## config.mk

```make
export PLATFORM = asap7
export DESIGN_NAME = uart_rx_par_deser
export DESIGN_NICKNAME = d
export VERILOG_FILES = /design/src/rtl/uart_rx_par_deser_pkg.sv /design/src/rtl/uart_rx_par_chk.sv /design/src/rtl/uart_rx_par_deser.sv
export SDC_FILE = /design/constraint.sdc
export NUM_CORES = 1
export LEC_CHECK = 0
export ABC_CLOCK_PERIOD_IN_PS = 360
export BUFFER_PORTS_ARGS = -buffer_cell BUFx2_ASAP7_75t_R
export CORE_MARGIN = 1.2
export CORE_UTILIZATION = 55
export CORNER = BC
export DETAILED_ROUTE_END_ITERATION = 12
export GPL_ROUTABILITY_DRIVEN = 0
export GPL_TIMING_DRIVEN = 0
export PLACE_DENSITY_LB_ADDON = 0.25
export SLEW_MARGIN = 20
export SYNTH_ARGS = -nofsm -noshare
export SYNTH_HDL_FRONTEND = slang
export SYNTH_SLANG_ARGS = --single-unit
export TNS_END_PERCENT = 20
```

## constraint.sdc

```tcl
# times in ps, capacitances in fF
create_clock -name clk -period 360 [get_ports clk]
set_input_delay 72 -clock clk [delete_from_list [all_inputs] [get_ports clk]]
set_output_delay 72 -clock clk [all_outputs]
set_load 3 [all_outputs]
```

## src/rtl/uart_rx_par_deser_pkg.sv

```systemverilog
// Shared UART receive definitions: frame states, parity encodings and the
// expected-parity helper used by both the TX generator and the RX checker.
package uart_rx_par_deser_pkg;

  localparam int DATA_WIDTH_DEF = 8;

  localparam logic PAR_EVEN = 1'b0;
  localparam logic PAR_ODD  = 1'b1;

  typedef enum logic [1:0] {
    ST_IDLE   = 2'd0,
    ST_DATA   = 2'd1,
    ST_PARITY = 2'd2,
    ST_STOP   = 2'd3
  } rx_state_t;

  // Takes the XOR-reduction of the data word so the helper works for any width.
  function automatic logic exp_parity(input logic data_xor, input logic par_typ);
    return data_xor ^ (par_typ == PAR_ODD);
  endfunction

endpackage

```

## src/rtl/uart_rx_par_chk.sv

```systemverilog
// Expected-parity compare for a received word and the sticky parity error flag.
module uart_rx_par_chk
  import uart_rx_par_deser_pkg::*;
#(
  parameter int DATA_WIDTH = DATA_WIDTH_DEF
) (
  input  logic                  clk,
  input  logic                  reset,
  input  logic                  clear,
  input  logic                  chk_en,
  input  logic [DATA_WIDTH-1:0] data,
  input  logic                  par_typ,
  input  logic                  sampled_bit,
  output logic                  par_err
);

  logic expected_bit;
  logic par_err_reg;

  assign expected_bit = exp_parity(^data, par_typ);
  assign par_err      = par_err_reg;

  always_ff @(posedge clk or negedge reset) begin
    if (!reset) begin
      par_err_reg <= 1'b0;
    end else if (clear) begin
      par_err_reg <= 1'b0;
    end else if (chk_en) begin
      par_err_reg <= (sampled_bit != expected_bit);
    end
  end

endmodule

```

## src/rtl/uart_rx_par_deser.sv

```systemverilog
// UART RX deserializer: shifts in LSB-first data bits, checks optional parity
// and the stop bit, and presents the word with a one-cycle valid pulse.
module uart_rx_par_deser
  import uart_rx_par_deser_pkg::*;
#(
  parameter int DATA_WIDTH = DATA_WIDTH_DEF
) (
  input  logic                  clk,
  input  logic                  reset,
  input  logic                  frame_start,
  input  logic                  bit_strb,
  input  logic                  sampled_bit,
  input  logic                  PAR_EN,
  input  logic                  PAR_TYP,
  output logic [DATA_WIDTH-1:0] P_DATA,
  output logic                  Data_Valid,
  output logic                  par_err,
  output logic                  stp_err,
  output logic                  Busy
);

  localparam int CNT_W = $clog2(DATA_WIDTH + 1);
  localparam logic [CNT_W-1:0] LAST_BIT = CNT_W'(DATA_WIDTH - 1);

  rx_state_t             state_reg, state_next;
  logic [CNT_W-1:0]      cnt_reg, cnt_next;
  logic [DATA_WIDTH-1:0] shift_reg, shift_next, shift_in;
  logic [DATA_WIDTH-1:0] p_data_reg;
  logic                  par_en_reg, par_typ_reg;
  logic                  data_valid_reg, stp_err_reg;
  logic                  start_frame, chk_en, stop_take;

  // New bit enters at the MSB so the first received bit ends up in bit 0.
  genvar gi;
  generate
    for (gi = 0; gi < DATA_WIDTH - 1; gi++) begin : g_shift
      assign shift_in[gi] = shift_reg[gi+1];
    end
  endgenerate
  assign shift_in[DATA_WIDTH-1] = sampled_bit;

  always_ff @(posedge clk or negedge reset) begin
    if (!reset) begin
      state_reg <= ST_IDLE;
    end else begin
      state_reg <= state_next;
    end
  end

  always_comb begin
    state_next  = state_reg;
    cnt_next    = cnt_reg;
    shift_next  = shift_reg;
    start_frame = 1'b0;
    chk_en      = 1'b0;
    stop_take   = 1'b0;
    case (state_reg)
      ST_IDLE: begin
        if (frame_start) begin
          start_frame = 1'b1;
          cnt_next    = '0;
          shift_next  = '0;
          state_next  = ST_DATA;
        end
      end
      ST_DATA: begin
        if (bit_strb) begin
          shift_next = shift_in;
          cnt_next   = cnt_reg + CNT_W'(1);
          if (cnt_reg == LAST_BIT) begin
            state_next = par_en_reg ? ST_PARITY : ST_STOP;
          end
        end
      end
      ST_PARITY: begin
        if (bit_strb) begin
          chk_en     = 1'b1;
          state_next = ST_STOP;
        end
      end
      ST_STOP: begin
        if (bit_strb) begin
          stop_take  = 1'b1;
          state_next = ST_IDLE;
        end
      end
      default: state_next = ST_IDLE;
    endcase
  end

  always_ff @(posedge clk or negedge reset) begin
    if (!reset) begin
      cnt_reg        <= '0;
      shift_reg      <= '0;
      p_data_reg     <= '0;
      par_en_reg     <= 1'b0;
      par_typ_reg    <= PAR_EVEN;
      data_valid_reg <= 1'b0;
      stp_err_reg    <= 1'b0;
    end else begin
      cnt_reg        <= cnt_next;
      shift_reg      <= shift_next;
      data_valid_reg <= 1'b0;
      if (start_frame) begin
        par_en_reg  <= PAR_EN;
        par_typ_reg <= PAR_TYP;
        stp_err_reg <= 1'b0;
      end
      if (stop_take) begin
        stp_err_reg <= ~sampled_bit;
        if (!par_err && sampled_bit) begin
          p_data_reg     <= shift_reg;
          data_valid_reg <= 1'b1;
        end
      end
    end
  end

  uart_rx_par_chk #(
    .DATA_WIDTH (DATA_WIDTH)
  ) u_par_chk (
    .clk         (clk),
    .reset       (reset),
    .clear       (start_frame),
    .chk_en      (chk_en),
    .data        (shift_reg),
    .par_typ     (par_typ_reg),
    .sampled_bit (sampled_bit),
    .par_err     (par_err)
  );

  assign P_DATA     = p_data_reg;
  assign Data_Valid = data_valid_reg;
  assign stp_err    = stp_err_reg;
  assign Busy       = (state_reg != ST_IDLE);

endmodule

```

## asap7_excerpts/config.mk

```make
# Excerpt of asap7/config.mk
# The design's config.mk overrides what is set with ?=.
export DONT_USE_CELLS          = *x1p*_ASAP7* *xp*_ASAP7*
export DONT_USE_CELLS          += SDF* ICG*
export PLACE_DENSITY ?= 0.60
export MIN_ROUTING_LAYER       ?= M2
export MIN_CLK_ROUTING_LAYER   ?= M4
export MAX_ROUTING_LAYER       ?= M7
```

## asap7_excerpts/tech.lef

```lef
# Excerpt of asap7/lef/asap7_tech_1x_201209.lef
LAYER M2
  TYPE ROUTING ;
  DIRECTION HORIZONTAL ;
  WIDTH 0.018 ;
  PITCH 0.045 0.036 ;
END M2
LAYER M3
  TYPE ROUTING ;
  DIRECTION VERTICAL ;
  PITCH 0.036 ;
  WIDTH 0.018 ;
END M3
LAYER M4
  TYPE ROUTING ;
  DIRECTION HORIZONTAL ;
  PITCH 0.048 ;
  WIDTH 0.024 ;
END M4
LAYER M5
  TYPE ROUTING ;
  DIRECTION VERTICAL ;
  PITCH 0.048 ;
  WIDTH 0.024 ;
END M5
LAYER M6
  TYPE ROUTING ;
  DIRECTION HORIZONTAL ;
  PITCH 0.064 ;
  WIDTH 0.032 ;
END M6
LAYER M7
  TYPE ROUTING ;
  DIRECTION VERTICAL ;
  PITCH 0.064 ;
  WIDTH 0.032 ;
  TYPE ROUTING ;
  DIRECTION VERTICAL ;
END M7
# Excerpt of asap7/lef/asap7sc7p5t_28_R_1x_220121a.lef
SITE asap7sc7p5t
  CLASS CORE ;
  SIZE 0.054 BY 0.270 ;
END asap7sc7p5t
```

## asap7_excerpts/setRC.tcl

```tcl
# Excerpt of asap7/setRC.tcl
# Resistance in kohm and capacitance in fF, per um of wire. Final timing uses extracted values instead.
set_layer_rc -layer M2 -resistance 4.62311E-02 -capacitance 1.84542E-01
set_layer_rc -layer M3 -resistance 3.63251E-02 -capacitance 1.53955E-01
set_layer_rc -layer M4 -resistance 2.03083E-02 -capacitance 1.89434E-01
set_layer_rc -layer M5 -resistance 1.93005E-02 -capacitance 1.71593E-01
set_layer_rc -layer M6 -resistance 1.18619E-02 -capacitance 1.76146E-01
set_layer_rc -layer M7 -resistance 1.25311E-02 -capacitance 1.47030E-01
set_wire_rc -signal -resistance 3.23151E-02 -capacitance 1.73323E-01
set_wire_rc -clock -resistance 5.13971E-02 -capacitance 1.44549E-01
```

## asap7_excerpts/cells.lib

```liberty
/* Parts of the Liberty data used for synthesis and timing (excerpt, values as in the source). It
   holds, for a selection of cell families, the type with the most total area after synthesis (run
   1). It also covers part of the worst setup path after synthesis (run 1). Some of that path's arcs
   have their delay table, with only the index points near the path's slews and loads. Where several
   tables fit an arc's edges, the slowest sets its delay; tables that set no delay on this path are
   left out. Further tables are examples, with their first few index points only. All files have the
   units and conditions of the first. Everything else is left out. */
/* asap7/lib/NLDM/asap7sc7p5t_AO_RVT_FF_nldm_211120.lib.gz */
library (asap7sc7p5t_AO_RVT_FF_nldm_211120) {
  delay_model : table_lookup;
  capacitive_load_unit (1,ff);
  leakage_power_unit : "1pW";
  time_unit : "1ps";
  voltage_unit : "1V";
  nom_temperature : 0;
  nom_voltage : 0.77;
  operating_conditions (PVT_0P77V_0C) {
    process : 1;
    temperature : 0;
    voltage : 0.77;
  }
  lu_table_template (delay_template_7x7_x1) {
    variable_1 : input_net_transition;
    variable_2 : total_output_net_capacitance;
  }
  cell (AO32x1_ASAP7_75t_R) {
    area : 0.11664;
    pin (Y) {
      direction : output;
      function : "(A1 * A2 * A3) + (B1 * B2)";
      timing () {
        related_pin : "A3";
        timing_sense : positive_unate;
        timing_type : combinational;
        when : "(A1 * A2 * !B1 * !B2)";
        cell_rise (delay_template_7x7_x1) {
          index_1 ("10, 20");
          index_2 ("0.72, 1.44");
          values ( \
            "17.8374, 20.3667", \
            "19.0738, 21.6001" \
          );
        }
      }
    }
    pin (A1) {
      direction : input;
      capacitance : 0.555933;
    }
    pin (A2) {
      direction : input;
      capacitance : 0.469737;
    }
    pin (A3) {
      direction : input;
      capacitance : 0.517448;
    }
    pin (B1) {
      direction : input;
      capacitance : 0.485909;
    }
    pin (B2) {
      direction : input;
      capacitance : 0.443089;
    }
  }
}
/* asap7/lib/NLDM/asap7sc7p5t_OA_RVT_FF_nldm_211120.lib.gz */
library (asap7sc7p5t_OA_RVT_FF_nldm_211120) {
  cell (OAI22x1_ASAP7_75t_R) {
    area : 0.1458;
    leakage_power () {
      value : 120.078;
    }
    pin (Y) {
      direction : output;
      function : "(!A1 * !A2) + (!B1 * !B2)";
    }
    pin (A1) {
      direction : input;
      capacitance : 1.19764;
    }
    pin (A2) {
      direction : input;
      capacitance : 1.33519;
    }
    pin (B1) {
      direction : input;
      capacitance : 1.10439;
    }
    pin (B2) {
      direction : input;
      capacitance : 1.24926;
    }
  }
}
/* asap7/lib/NLDM/asap7sc7p5t_SIMPLE_RVT_FF_nldm_211120.lib.gz */
library (asap7sc7p5t_SIMPLE_RVT_FF_nldm_250407) {
  lu_table_template (delay_template_7x7) {
    variable_1 : input_net_transition;
    variable_2 : total_output_net_capacitance;
  }
  power_lut_template (power_template_7x7) {
    variable_1 : input_transition_time;
    variable_2 : total_output_net_capacitance;
  }
  cell (NAND2x1_ASAP7_75t_R) {
    area : 0.08748;
    cell_leakage_power : 73.0228;
    leakage_power () {
      value : 73.0228;
    }
    pin (Y) {
      direction : output;
      function : "(!A) + (!B)";
      internal_power () {
        related_pin : "B";
        rise_power (power_template_7x7) {
          index_1 ("5, 10");
          index_2 ("0.72, 1.44");
          values ( \
            "0.258992, 0.283162", \
            "0.236216, 0.257186" \
          );
        }
      }
    }
    pin (A) {
      direction : input;
      capacitance : 1.07898;
    }
    pin (B) {
      direction : input;
      capacitance : 1.08055;
    }
  }
  cell (XNOR2x1_ASAP7_75t_R) {
    area : 0.17496;
    pin (Y) {
      direction : output;
      function : "(A * B) + (!A * !B)";
      timing () {
        related_pin : "A";
        timing_sense : positive_unate;
        timing_type : combinational;
        when : "B";
        cell_rise (delay_template_7x7) {
          index_1 ("5, 10, 20");
          index_2 ("0.72, 1.44, 2.88, 5.76");
          values ( \
            "14.2597, 15.7029, 18.1347, 22.3481", \
            "15.6553, 17.0891, 19.5272, 23.7605", \
            "18.3108, 19.7479, 22.2074, 26.4776" \
          );
        }
      }
      timing () {
        related_pin : "B";
        timing_sense : positive_unate;
        timing_type : combinational;
        when : "A";
        cell_rise (delay_template_7x7) {
          index_1 ("10, 20");
          index_2 ("1.44, 2.88, 5.76");
          values ( \
            "16.6891, 19.1478, 23.4367", \
            "18.4264, 20.9045, 25.2026" \
          );
        }
      }
    }
    pin (A) {
      direction : input;
      capacitance : 1.68122;
    }
    pin (B) {
      direction : input;
      capacitance : 1.69924;
    }
  }
  cell (XNOR2x2_ASAP7_75t_R) {
    area : 0.16038;
    pin (Y) {
      direction : output;
      function : "(A * B) + (!A * !B)";
      timing () {
        related_pin : "A";
        timing_sense : non_unate;
        timing_type : combinational;
        cell_rise (delay_template_7x7) {
          index_1 ("5, 10, 20");
          index_2 ("1.44, 2.88");
          values ( \
            "20.7353, 23.0027", \
            "21.8907, 24.1635", \
            "23.9129, 26.1828" \
          );
        }
      }
    }
    pin (A) {
      direction : input;
      capacitance : 1.08224;
    }
    pin (B) {
      direction : input;
      capacitance : 1.01434;
    }
  }
}
/* asap7/lib/NLDM/asap7sc7p5t_SEQ_RVT_FF_nldm_220123.lib */
library (asap7sc7p5t_SEQ_RVT_FF_nldm_220123) {
  power_lut_template (passive_power_template_7x1) {
    variable_1 : input_transition_time;
  }
  cell (DFFASRHQNx1_ASAP7_75t_R) {
    area : 0.37908;
    leakage_power () {
      value : 190.671;
    }
    pin (QN) {
      direction : output;
      function : "IQN";
    }
    pin (CLK) {
      direction : input;
      capacitance : 0.503152;
      internal_power () {
        when : "(!D * !RESETN * !SETN * !QN)";
        rise_power (passive_power_template_7x1) {
          index_1 ("5, 10, 20");
          values ( \
            "0.3345, 0.32966, 0.324972" \
          );
        }
      }
    }
    pin (D) {
      direction : input;
      capacitance : 0.623429;
    }
    pin (RESETN) {
      direction : input;
      capacitance : 0.802909;
    }
    pin (SETN) {
      direction : input;
      capacitance : 1.16446;
    }
    ff (IQN,IQNN) {
      clear : "!SETN";
      clocked_on : "CLK";
      next_state : "!D";
      preset : "!RESETN";
    }
  }
}
```

## Word level (Yosys, flattened, before mapping)

Index checks and enable logic that the tools add are counted.

- Reductions and logical operators: 11
- Add/subtract/negate cells: 1
- Eq/ne operators: 10
- Bitwise operators: 2
- Multiplexer cells: 24

Operator list:

| operator | number |
|---|---|
| 8-bit two-way mux | 2 |
| 8-bit one-hot mux with 2 select lines | 1 |
| 1-bit two-way mux | 12 |
| 2-bit two-way mux | 5 |
| 2-bit != test (second input constant) | 5 |
| 4-bit two-way mux | 2 |
| 2-bit one-hot mux with 4 select lines | 1 |
| 4-bit one-hot mux with 2 select lines | 1 |
| 2-bit nonzero test | 4 |
| 8-bit XOR reduction | 1 |
| 5-bit AND reduction | 1 |
| 4-bit by 1-bit adder with 4-bit output (second input constant) | 1 |
| 2-bit == test (second input constant) | 2 |
| 4-bit by 3-bit == test with 1-bit output (second input constant) | 1 |
| 3-bit AND reduction | 1 |
| 2-bit by 1-bit == test with 1-bit output (second input constant) | 1 |
| 2-bit zero test | 1 |
| 2-bit AND reduction | 1 |
| 1-bit logical AND | 1 |
| 1-bit zero test | 1 |
| 1-bit != test | 1 |
| 1-bit inverter | 1 |
| 1-bit bitwise XOR | 1 |

- Logic and storage cells: 57
- Output and inout bits: 12
- Register bits after elaboration: 27

## Logic depth before layout (Yosys ltp)

Gate-level depths: netlist (run 1).

- Word-level depth: 5
- Depth in mapped cells: 8
- Mapped depth without buffers: 5

## Modules after synthesis

From an unflattened synthesis (run 1), not the netlist that was laid out.

- Cells, all modules: 139
- Area total of the unflattened synthesis: 20.718 um2

By module, submodules not included:

| module | seq. area each (um2) | times used | cells each | area an instance (um2) |
|---|---|---|---|---|
| uart_rx_par_deser | 9.856 | 1 | 124 | 18.517 |
| uart_rx_par_chk | 0.379 | 1 | 15 | 2.202 |

## Worst setup path after synthesis (run 1)

OpenSTA, ideal clock, no wires.

- Path type: input to register
- From: in sampled_bit
- To: reg u_par_chk.par_err_reg (netlist: u_par_chk.par_err)
- Data arrival time: 162.1 ps
- Stages: 5
- Data required time: 345.1 ps
- Buffers on the path: 0
- Library setup time: 14.9 ps
- Slack: 183.0 ps
- Cells stage by stage: XNOR2x2 -> XNOR2x1 -> XNOR2x1 -> XNOR2x1 -> AO32x1

- Cells in the longest elaborated chain, start to end: 3

RTL lines:

| item | RTL line | RTL |
|---|---|---|
| start, declared | uart_rx_par_deser.sv:12 | `input logic sampled_bit,` |
| 1-bit != test | uart_rx_par_chk.sv:29 | `par_err_reg <= (sampled_bit != expected_bit);` |
| 1-bit two-way mux | uart_rx_par_chk.sv:28 | `end else if (chk_en) begin` |
| 1-bit two-way mux | uart_rx_par_chk.sv:26 | `end else if (clear) begin` |
| end signal, assigned | uart_rx_par_chk.sv:29 |  |
| end, declared | uart_rx_par_chk.sv:18 | `logic par_err_reg;` |

No other way between the ends. The select of a mux whose other input is x is not followed.
A chain may end at the register's enable or synchronous reset.

## Worst setup path after layout (run 1)

- From: reg state_reg[0]
- To: out Busy

- Cells in the longest elaborated chain, start to end: 1

RTL lines:

| item | RTL line | RTL |
|---|---|---|
| start, declared | uart_rx_par_deser.sv:25 | `rx_state_t state_reg, state_next;` |
| start signal, assigned | uart_rx_par_deser.sv:46 | `state_reg <= state_next;` |
| 2-bit nonzero test | uart_rx_par_deser.sv:135 | `assign Busy = (state_reg != ST_IDLE);` |
| end, declared | uart_rx_par_deser.sv:19 | `output logic Busy` |

No other way between the ends.

## Cells and area after synthesis (run 1), for the excerpt's cell types

Instances and area:

| cell type | number | area of all instances (um2) |
|---|---|---|
| DFFASRHQNx1 | 27 | 10.235 |
| NAND2x1 | 13 | 1.137 |
| OAI22x1 | 7 | 1.021 |
| XNOR2x2 | 6 | 0.962 |
| XNOR2x1 | 3 | 0.525 |
| AO32x1 | 1 | 0.117 |
| types not in the excerpt (22) | 67 | 5.992 |
| all cells | 124 | 19.989 |

## Slew, load and delay along the worst setup path after synthesis (run 1)

OpenSTA, ideal clock, no wires.

- Path type: input to register
- Arrival at the input port: 72.0 ps

Arcs:

| cell type | pins | edges | slew at the input (ps) | fanout | load (fF) | cell delay (ps) | output arrival (ps) |
|---|---|---|---|---|---|---|---|
| XNOR2x2 | A to Y | fall to rise | 0.0 | 1 | 1.64 | 19.9 | 91.9 |
| XNOR2x1 | A to Y | rise to rise | 9.6 | 1 | 1.68 | 17.4 | 109.3 |
| XNOR2x1 | B to Y | rise to rise | 16.1 | 1 | 1.64 | 18.1 | 127.4 |
| XNOR2x1 | A to Y | rise to rise | 16.6 | 1 | 0.52 | 17.0 | 144.4 |
| AO32x1 | A3 to Y | rise to rise | 11.9 | 1 | 0.62 | 17.7 | 162.1 |

- Data arrival time: 162.1 ps
- Data required time: 345.1 ps
- Slack: 183.0 ps

==> results of run 1 <==
routing by layer:
layer  vias to the layer above  wire, um
M3                          58       146
M5                           0        11
M7                           -         0
M1                         464         -
M6                           0         0
M4                          12        30
M2                         715       108
final cells by class:
class	count	area [um^2]
flip-flops and latches	27	10.2
fillers	161	9.71
multi-input cells	71	7.92
repair buffers	18	1.31
well taps	42	1.22
tie cells	27	1.18
inverters	20	0.948
plain buffers	5	0.846
clock buffers	3	0.219
clock inverters	1	0.0875
cell families (layout without fill, tap and decap cells):
group / count (synthesis) / in the layout / synth area share [%]
flops: 27 / 27 / 51.2
xor+xnor: 9 / 9 / 7.44
compound gates: 33 / 33 / 18.6
simple gates: 29 / 29 / 13.6
other cells: 1 / 27 / 0.219
buf+inv: 25 / 47 / 8.97
cell usage in the layout (no fill, tap or decap):
cell type,count
AOI21x1,2
OR4x1,1
OA21x2,9
XNOR2x2,6
INVx3,1
OAI22x1,7
BUFx2,21
AND3x2,2
OAI21x1,4
AO221x1,1
DFFASRHQNx1,27
XNOR2x1,3
NOR2x1,3
AND4x1,1
NAND2x1,13
AND2x2,1
AO21x1,7
NAND2x2,1
BUFx6f,4
OR2x2,2
AND2x4,1
INVx4,2
AO21x2,2
AND3x1,2
OR3x1,2
INVx1,18
TIEHIx1,27
BUFx12f,1
AO32x1,1
how the worst max path moves through the flow:
stage	start	to	slack (ps)
floorplan	sampled_bit	u_par_chk.par_err$_DFFE_PN0P_	183
global placement	bit_strb	P_DATA[0]$_DFFE_PN0P_	162
detailed placement	bit_strb	P_DATA[0]$_DFFE_PN0P_	162
CTS	state_reg[0]$_DFFE_PN0P_	Busy	156
global route	state_reg[0]$_DFFE_PN0P_	Busy	152
finish	state_reg[0]$_DFFE_PN0P_	Busy	156
metrics by stage:
stage | setup slack (ps) | cell area, um^2 | power (W) | util (%) | std cells
floorplan | 183 | 21.1 | 0.000481 | - | 150
global placement | 162 | 23.7 | 0.000526 | 70.3 | 210
detailed placement | 162 | 23.7 | 0.000531 | 70.3 | 210
CTS | 156 | 24.0 | 0.000578 | 71.2 | 214
global route | 152 | 24.0 | 0.000598 | 71.2 | 214
finish | 156 | 24.0 | 0.000575 | 71.2 | 214
where the power goes:
group          leakage, nW  switching [W]  internal, W
logic                 8.34       0.000138     0.000162
clock network        0.196      0.0000356    0.0000135
registers             2.99      0.0000503     0.000175
total                 11.5       0.000224     0.000351
==> metrics.yaml, run 1 <==
cts:
  post_cts_resized: 0
  clock-sinks: 27
  path_clk_slew_ps: 34
  cts_tree: "built"
  h-tree-depth: 1
  cts_buffers: 3
  clk_latency_ps: 38
  cts_setup_buffers: 0
  cts_hold_buf: 0
  cts_buffer_depth: 2
  root_buffer: "BUFx2"
sta:
  slew_violations: 0
  hold_ws_ps: 40.6
  hold_viol_final: 0
  finClkSkew_ps: 3.19
  rsz0062_at_grt: "no"
  post-route-period-util_pct: 56.6
  slew_headroom_pct: 73.1
  fin_tns_setup_ps: 0
  worst_pin_slew_ps: 86.1
  max_clock_freq_mhz: 4910
  period_needed_ps: 204
  setup-violations-final: 0
grt:
  grt_pass1_vias: 1107
  grt-busiest-layer: "M2"
  grt_usage_pct: 5.57
  grt_max_degree: 28
  m2_usage_pct: 13.1
  grt_pass1_wl_um: 500
  use_m4_pct: 1.55
  use_m3_pct: 10.8
  gr-total-overflow: 0
setup_path:
  r2r_setup_slack_ps: 183
  arrival_ps: 132
  crit_required_ps: 288
  crit_path_end_kind: "primary output"
  worstReg2RegStart: "state_reg[1]$_DFFE_PN0P_"
  critPathMaxFanout: 8
  cp-start-kind: "register"
  critPathSlowestCell: "DFFASRHQNx1"
  cp.depth: 3
  path_cells: "BUFx6f, NAND2x1, BUFx2"
  path_class: "reg -> out"
  cpPeakStageDelay_ps: 47
  cp_top_family: "flip-flops"
  crit_buf_inv: 2
  reg2reg_depth: 7
  r2r-end: "P_DATA[0]$_DFFE_PN0P_"
finish:
  drive_gt1_share_pct: 30.8
  n_antenna_cell: 0
  areaGrowthSynthToFinish_pct: 19.9
  nNetsFinal: 180
yosys:
  ys.flop_type: "DFFASRHQNx1"
  syn_area_um2: 20.0
  synth_top_cell_by_area: "DFFASRHQNx1"
  async_flop_share_pct: 100
  yosysSeqAreaShare_pct: 51.2
  synthMostInstantiatedCell: "DFFASRHQNx1"
  synthCells: 124
  yosysWarningCount: 1
  avgSynthCellArea_um2: 0.161
  ys_top_cells_by_count: "DFFASRHQNx1, INVx1, NAND2x1"
  yosysUniqueCellTypes: 28
  ys_seq_elements: 27
  synth.top_cell.area_share_pct: 51.2
  synth_area_leaders: "DFFASRHQNx1, NAND2x1, OAI22x1"
floorplanning:
  die_w_um: 8.43
  pin_count: 19
  start_util_pct: 59.3
  die-area_um2: 71.0
  coreArea_um2: 33.7
  row_count: 21
  die_h_um: 8.43
routing:
  drtIter0Drc: 31
  wl_per_cell_um: 1.38
  drc: 0
  viasPerCell: 5.84
  ant_nets: 0
  wl_um: 296
  vias: 1249
  drt_pre_antenna_iters: 2
power_and_ir_drop:
  cellLeakagePower_nw: 11.5
  power_density_nw_per_um2: 24000
  peakVddDrop_mv: 6.12
job:
  maxCapViolations: 0
place:
  place_hpwl_um: 222
  io_buffers: 18
status:
  outcome: "completed"
worst_hold_path:
  hp-class: "in -> async"
Power figures use the tool's default switching activity.
==> run 2, diff against run 1 <==
- ABC_AREA: not set -> 1
- ABC_CLOCK_PERIOD_IN_PS: 360 -> 190
- clock period: 360 -> 190 ps (I/O delays scaled with it)
==> metrics.yaml, run 2 <==
status:
  outcome: "completed"
finish:
  nNetsFinal: 190  # +5.6%
  final_cell_mix: "INVx1, DFFASRHQNx1, TIEHIx1"
  utilization_pct: 71.9  # +0.74 points
  finalNonFillerCells: 224  # +4.7%
  n_antenna_cell: 0  # unchanged
  final_common_cell: "INVx1"
  fillers: 163  # +1.2%
  areaGrowthSynthToFinish_pct: 22.5
  drive_gt1_share_pct: 26.9  # -3.9 points
floorplanning:
  die_h_um: 8.40  # -0.39%
  coreArea_um2: 33.7  # unchanged
  die-area_um2: 70.5  # -0.78%
  start_util_pct: 58.7  # -0.65 points
  row_count: 21  # unchanged
  die_w_um: 8.40  # -0.39%
  pin_count: 19  # unchanged
cts:
  cts_buffers: 3  # unchanged
  cts_hold_buf: 0  # unchanged
  cts_tree: "built"
  path_clk_slew_ps: 33  # about the same
  clock-sinks: 27  # unchanged
  h-tree-depth: 1  # unchanged
  clk_latency_ps: 38  # about the same
  root_buffer: "BUFx2"
  cts_buffer_depth: 2  # unchanged
setup_path:
  crit_path_end_kind: "register"
  critPathMaxFanout: 10  # +2
  path_class: "reg -> reg"
  crit_required_ps: 216  # -72 ps
  reg2reg_depth: 6  # -1
  arrival_ps: 208  # +77 ps
  cp-start-kind: "register"
sta:
  slew_violations: 0  # unchanged
  hold_ws_ps: 6.51  # -34.1 ps
  timing.final.ws_setup_ps: 7.75  # -149 ps
  setup-violations-final: 0  # unchanged
  max_clock_freq_mhz: 5490
  rsz0062_at_grt: "no"
  post-route-period-util_pct: 95.9
  slew_headroom_pct: 73.4  # +0.26 points
  period_needed_ps: 182
  fin_tns_setup_ps: 0  # unchanged
  hold_viol_final: 0  # unchanged
  finClkSkew_ps: 3.52  # +0.326 ps
  worst_pin_slew_ps: 85.2  # -0.841 ps
routing:
  wl_m3_um: 163  # +12%
  drc: 0  # unchanged
  drt_pre_antenna_iters: 2  # unchanged
  drtIter0Drc: 37  # +19%
  wl_m4_um: 19  # -37%
  wl_m2_um: 117  # +8.3%
  vias: 1245  # -0.32%
  viasPerCell: 5.56  # -4.8%
  wl_um: 316  # +6.8%
  wl_per_cell_um: 1.41  # +2.0%
  ant_nets: 0  # unchanged
place:
  place_hpwl_um: 237  # +6.8%
  io_buffers: 18  # unchanged
  pre_cts_ws_ps: 0.0335  # -162 ps
  placed_cells: 217  # +3.3%
yosys:
  yosysSeqAreaShare_pct: 51.8  # +0.57 points
  ys_seq_elements: 27  # unchanged
  synthMostInstantiatedCell: "INVx1"
  synth_area_leaders: "DFFASRHQNx1, AO22x1, NOR2x1"
  yosysUniqueCellTypes: 23  # -18%
  syn_area_um2: 19.8  # -1.1%
  synthCells: 131  # +5.6%
  synth.top_cell.area_share_pct: 51.8  # +0.57 points
  ys.flop_type: "DFFASRHQNx1"
  synth_top_cell_by_area: "DFFASRHQNx1"
  avgSynthCellArea_um2: 0.151  # -6.4%
  ys_top_cells_by_count: "INVx1, DFFASRHQNx1, NOR2x1"
  async_flop_share_pct: 100  # unchanged
  yosysWarningCount: 1  # unchanged
grt:
  grt_pass1_vias: 1242  # +12%
  grt_max_degree: 28  # unchanged
  grt_usage_pct: 6.19  # +0.62 points
  gr-total-overflow: 0  # unchanged
  grt_pass1_wl_um: 552  # +10%
power_and_ir_drop:
  power_density_nw_per_um2: 43000  # +79%
  power.share.clock_pct: 11.8  # +3.3 points
  power_frac_seq_pct: 35.6  # -3.5 points
  cellLeakagePower_nw: 10.9  # -5.8%
  switchingPower_w: 0.000399  # +78%
  peakVddDrop_mv: 9.38  # +53%
  p_sw_share_pct: 38.3  # -0.67 points
  internal_power_w: 0.000642  # +83%
  combPwrFrac_pct: 52.6  # +0.3 points
worst_hold_path:
  hp-class: "in -> async"
job:
  maxCapViolations: 0  # unchanged
run 2: cell types whose count changed in the layout (fill, tap and decap cells not counted), moves of 3 or more:
cell / before / now
NOR2x1: 3 / 15
AO22x1: 0 / 10
INVx1: 18 / 28
NAND2x1: 13 / 4
OAI22x1: 7 / 0
AO21x1: 7 / 13
OA21x2: 9 / 3
XOR2x2: 0 / 6
OAI21x1: 4 / 0
XNOR2x1: 3 / 0
XNOR2x2: 6 / 3
run 2: logic make-up (layout without fill, tap and decap cells):
kind of cell / after synthesis / after routing / share of synthesized area (%)
AO/OA/AOI/OAI: 33 / 33 / 18.3
XOR/XNOR: 9 / 9 / 7.30
buffers and inverters: 35 / 60 / 10.3
flip-flops: 27 / 27 / 51.8
other: 1 / 27 / 0.221
AND/OR/NAND/NOR: 26 / 26 / 12.1
run 2: repair_timing:
action / 4_1_cts / 5_1_grt
endpoints found under the hold margin: 0 / 0
resized for setup: 0 / 0
setup endpoints to repair: 2 / 6
setup buffers: 2 / 1
run 2: final timing paths:
check	from	endpoint	slack [ps]
worst min-delay path	reset	par_typ_reg$_DFFE_PN0P_	7
min in group clk	PAR_TYP	par_typ_reg$_DFFE_PN0P_	8
worst min register to register	cnt_reg[0]$_DFFE_PN0P_	cnt_reg[0]$_DFFE_PN0P_	46
worst max-delay path	state_reg[1]$_DFFE_PN0P_	P_DATA[7]$_DFFE_PN0P_	8
worst max register to register	state_reg[1]$_DFFE_PN0P_	P_DATA[7]$_DFFE_PN0P_	8
max in group asynchronous	reset	P_DATA[4]$_DFFE_PN0P_	162
run 2: area by class of cell:
class,instances,area [um^2],area share [%]
plain buffers,5,0.671,2.77
clock buffers,4,0.452,1.87
inverters,30,1.37,5.66
multi-input cells,68,7.45,30.8
flip-flops and latches,27,10.2,42.3
well taps,42,1.22,5.06
tie cells,27,1.18,4.88
repair buffers,21,1.63,6.74
run 2: routing by layer:
layer  global-route usage [%]  vias to the layer above  part of all wire, %
M1                          -                      481                    -
M2                       12.7                      692                   37
M3                       13.4                       55                   52
M4                       1.49                       17                  6.0
M5                       2.61                        0                  4.7
M6                          0                        0                    0
M7                          0                        -                    0
run 2: stage by stage:
step,instance area (um^2),power [W]
after floorplan,20.9,0.000809
after global placement,23.4,0.000890
after detailed placement,23.4,0.000901
after CTS,24.1,0.00104
after global routing,24.2,0.00108
final,24.2,0.00104
run 2: power by group through the flow:
stage               logic, W  registers, W  clock network, W
global placement    0.000505      0.000385                 0
floorplan           0.000430      0.000379                 0
global route        0.000576      0.000377          0.000131
CTS                 0.000543      0.000372          0.000124
finish              0.000547      0.000371          0.000123
detailed placement  0.000512      0.000389                 0
run 2: worst max-delay path, cell delays in order, from the launching register on:
cell	delay (ps)
DFFASRHQNx1	60
INVx2	15
AND3x4	24
AND3x1	21
BUFx6f	18
BUFx12f	15
AO21x2	15
==> run 3, diff against run 2 <==
- CORE_MARGIN: 1.2 -> not set
- PLACE_DENSITY_LB_ADDON: 0.25 -> 0.2
==> metrics.yaml, run 3 (synthesis gave the netlist of run 2 again) <==
status:
  outcome: "completed"
routing:
  wl_per_cell_um: 1.37  # -2.7%
  drt_pre_antenna_iters: 2  # unchanged
  drtIter0Drc: 30  # -19%
  viasPerCell: 5.55  # -0.12%
  vias: 1238  # -0.56%
  drc: 0  # unchanged
  wl_um: 306  # -3.2%
  ant_nets: 0  # unchanged
finish:
  areaGrowthSynthToFinish_pct: 21.3
  nNetsFinal: 189  # -0.53%
  finalNonFillerCells: 223  # -0.45%
  final_area_um2: 24.0  # -0.96%
  drive_gt1_share_pct: 26.5  # -0.40 points
  n_antenna_cell: 0  # unchanged
  final_cell_mix: "INVx1, DFFASRHQNx1, TIEHIx1"
  final_common_cell: "INVx1"
  fillers: 193  # +18%
floorplanning:
  start_util_pct: 58.7  # unchanged
  die_w_um: 8.00  # -4.8%
  coreArea_um2: 33.7  # unchanged
  row_count: 21  # unchanged
  die_h_um: 8.00  # -4.8%
  pin_count: 19  # unchanged
  die-area_um2: 63.9  # -9.3%
setup_path:
  cp-start-kind: "register"
  crit_path_end_kind: "register"
  crit_required_ps: 217  # about the same
  path_class: "reg -> reg"
  critPathMaxFanout: 10  # unchanged
  arrival_ps: 212  # +4 ps
place:
  place_area_um2: 23.4  # unchanged
  placed_cells: 217  # unchanged
  place_hpwl_um: 229  # -3.2%
  pre_cts_ws_ps: -0.732  # -0.766 ps
  io_buffers: 18  # unchanged
cts:
  h-tree-depth: 1  # unchanged
  cts_tree: "built"
  path_clk_slew_ps: 34  # about the same
  cts_buffers: 3  # unchanged
  clk_latency_ps: 38  # about the same
  root_buffer: "BUFx2"
  cts_buffer_depth: 2  # unchanged
  cts_hold_buf: 0  # unchanged
  clock-sinks: 27  # unchanged
power_and_ir_drop:
  power_density_nw_per_um2: 41900  # -2.6%
  cellLeakagePower_nw: 10.6  # -2.1%
  peakVddDrop_mv: 10.4  # +10%
sta:
  slew_headroom_pct: 70.3  # -3.0 points
  max_clock_freq_mhz: 5400  # -1.6%
  worst_pin_slew_ps: 95.0  # +9.73 ps
  period_needed_ps: 185  # +3.04 ps
  finClkSkew_ps: 3.29  # -0.228 ps
  post-route-period-util_pct: 97.5  # +1.6 points
  rsz0062_at_grt: "no"
  slew_violations: 0  # unchanged
  hold_viol_final: 0  # unchanged
  setup-violations-final: 0  # unchanged
  timing.final.ws_setup_ps: 4.71  # -3.04 ps
grt:
  grt_usage_pct: 6.26  # +0.072 points
  grt_pass1_vias: 1218  # -1.9%
  grt_max_degree: 28  # unchanged
  grt_pass1_wl_um: 526  # -4.7%
  gr-total-overflow: 0  # unchanged
worst_hold_path:
  hp-class: "in -> async"
job:
  maxCapViolations: 0  # unchanged
-- run 3: cell count changes in the layout (fill, tap and decap cells not counted), sizes merged --
cell,change
BUF,-2
INV,+1
-- run 3: worst paths after layout --
kind / to / cells past startpoint / from / slack (ps)
setup / recovery: P_DATA[7]$_DFFE_PN0P_ / 6 / state_reg[1]$_DFFE_PN0P_ / 5
hold reg to reg: cnt_reg[0]$_DFFE_PN0P_ / 1 / cnt_reg[0]$_DFFE_PN0P_ / 46
hold / removal: par_typ_reg$_DFFE_PN0P_ / 1 / reset / 4
setup reg to reg: P_DATA[7]$_DFFE_PN0P_ / 6 / state_reg[1]$_DFFE_PN0P_ / 5
max in group asynchronous: cnt_reg[0]$_DFFE_PN0P_ / 1 / reset / 160
min in group clk: par_typ_reg$_DFFE_PN0P_ / 2 / PAR_TYP / 8
-- run 3: stage by stage --
stage,total power (W),TNS (ps),util [%],hold WS (ps)
2_1_floorplan,0.000809,0,-,21.1
3_3_place_gp,0.000890,0,69.6,44.7
3_5_place_dp,0.000900,-0.732,69.6,45.5
4_1_cts,0.00101,0,71.2,7.43
5_1_grt,0.00104,0,71.2,5.98
6_report,0.00100,0,71.2,3.50
-- run 3: area by class of cell --
| type | instances | area, um^2 | area share (%) |
|---|---|---|---|
| Sequential cell | 27 | 10.2 | 42.7 |
| Multi-Input combinational cell | 68 | 7.45 | 31.1 |
| Buffer | 5 | 0.671 | 2.80 |
| Inverter | 30 | 1.37 | 5.71 |
| Tap cell | 42 | 1.22 | 5.11 |
| Clock inverter | 1 | 0.0875 | 0.365 |
| Tie cell | 27 | 1.18 | 4.92 |
| Timing Repair Buffer | 20 | 1.55 | 6.44 |
| Clock buffer | 3 | 0.219 | 0.912 |
-- run 3: per-layer routing --
metal / global-route usage, % / wire [um] / vias up
M4: 1.38 / 17 / 18
M7: 0 / 0 / -
M2: 13.3 / 112 / 682
M3: 13.2 / 162 / 59
M6: 0 / 0 / 0
M1: - / - / 479
M5: 2.83 / 14 / 0
-- run 3: critical path, stage by stage, from the launching register on --
cell         delay (ps)
DFFASRHQNx1          62
INVx2                16
AND3x4               24
AND3x1               20
BUFx6f               17
BUFx12f              16
AO21x2               15
-- run 3: timing repair --
action | in CTS | in global routing
endpoints found under the setup margin | 2 | 0
gates resized for setup | 0 | 0
setup buffers | 2 | 0
-- run 3: power breakdown --
| part | switching, W | internal [W] |
|---|---|---|
| Clock | 0.0000683 | 0.0000256 |
| Sequential | 0.0000672 | 0.000304 |
| Combinational | 0.000264 | 0.000275 |
| Total | 0.000399 | 0.000605 |
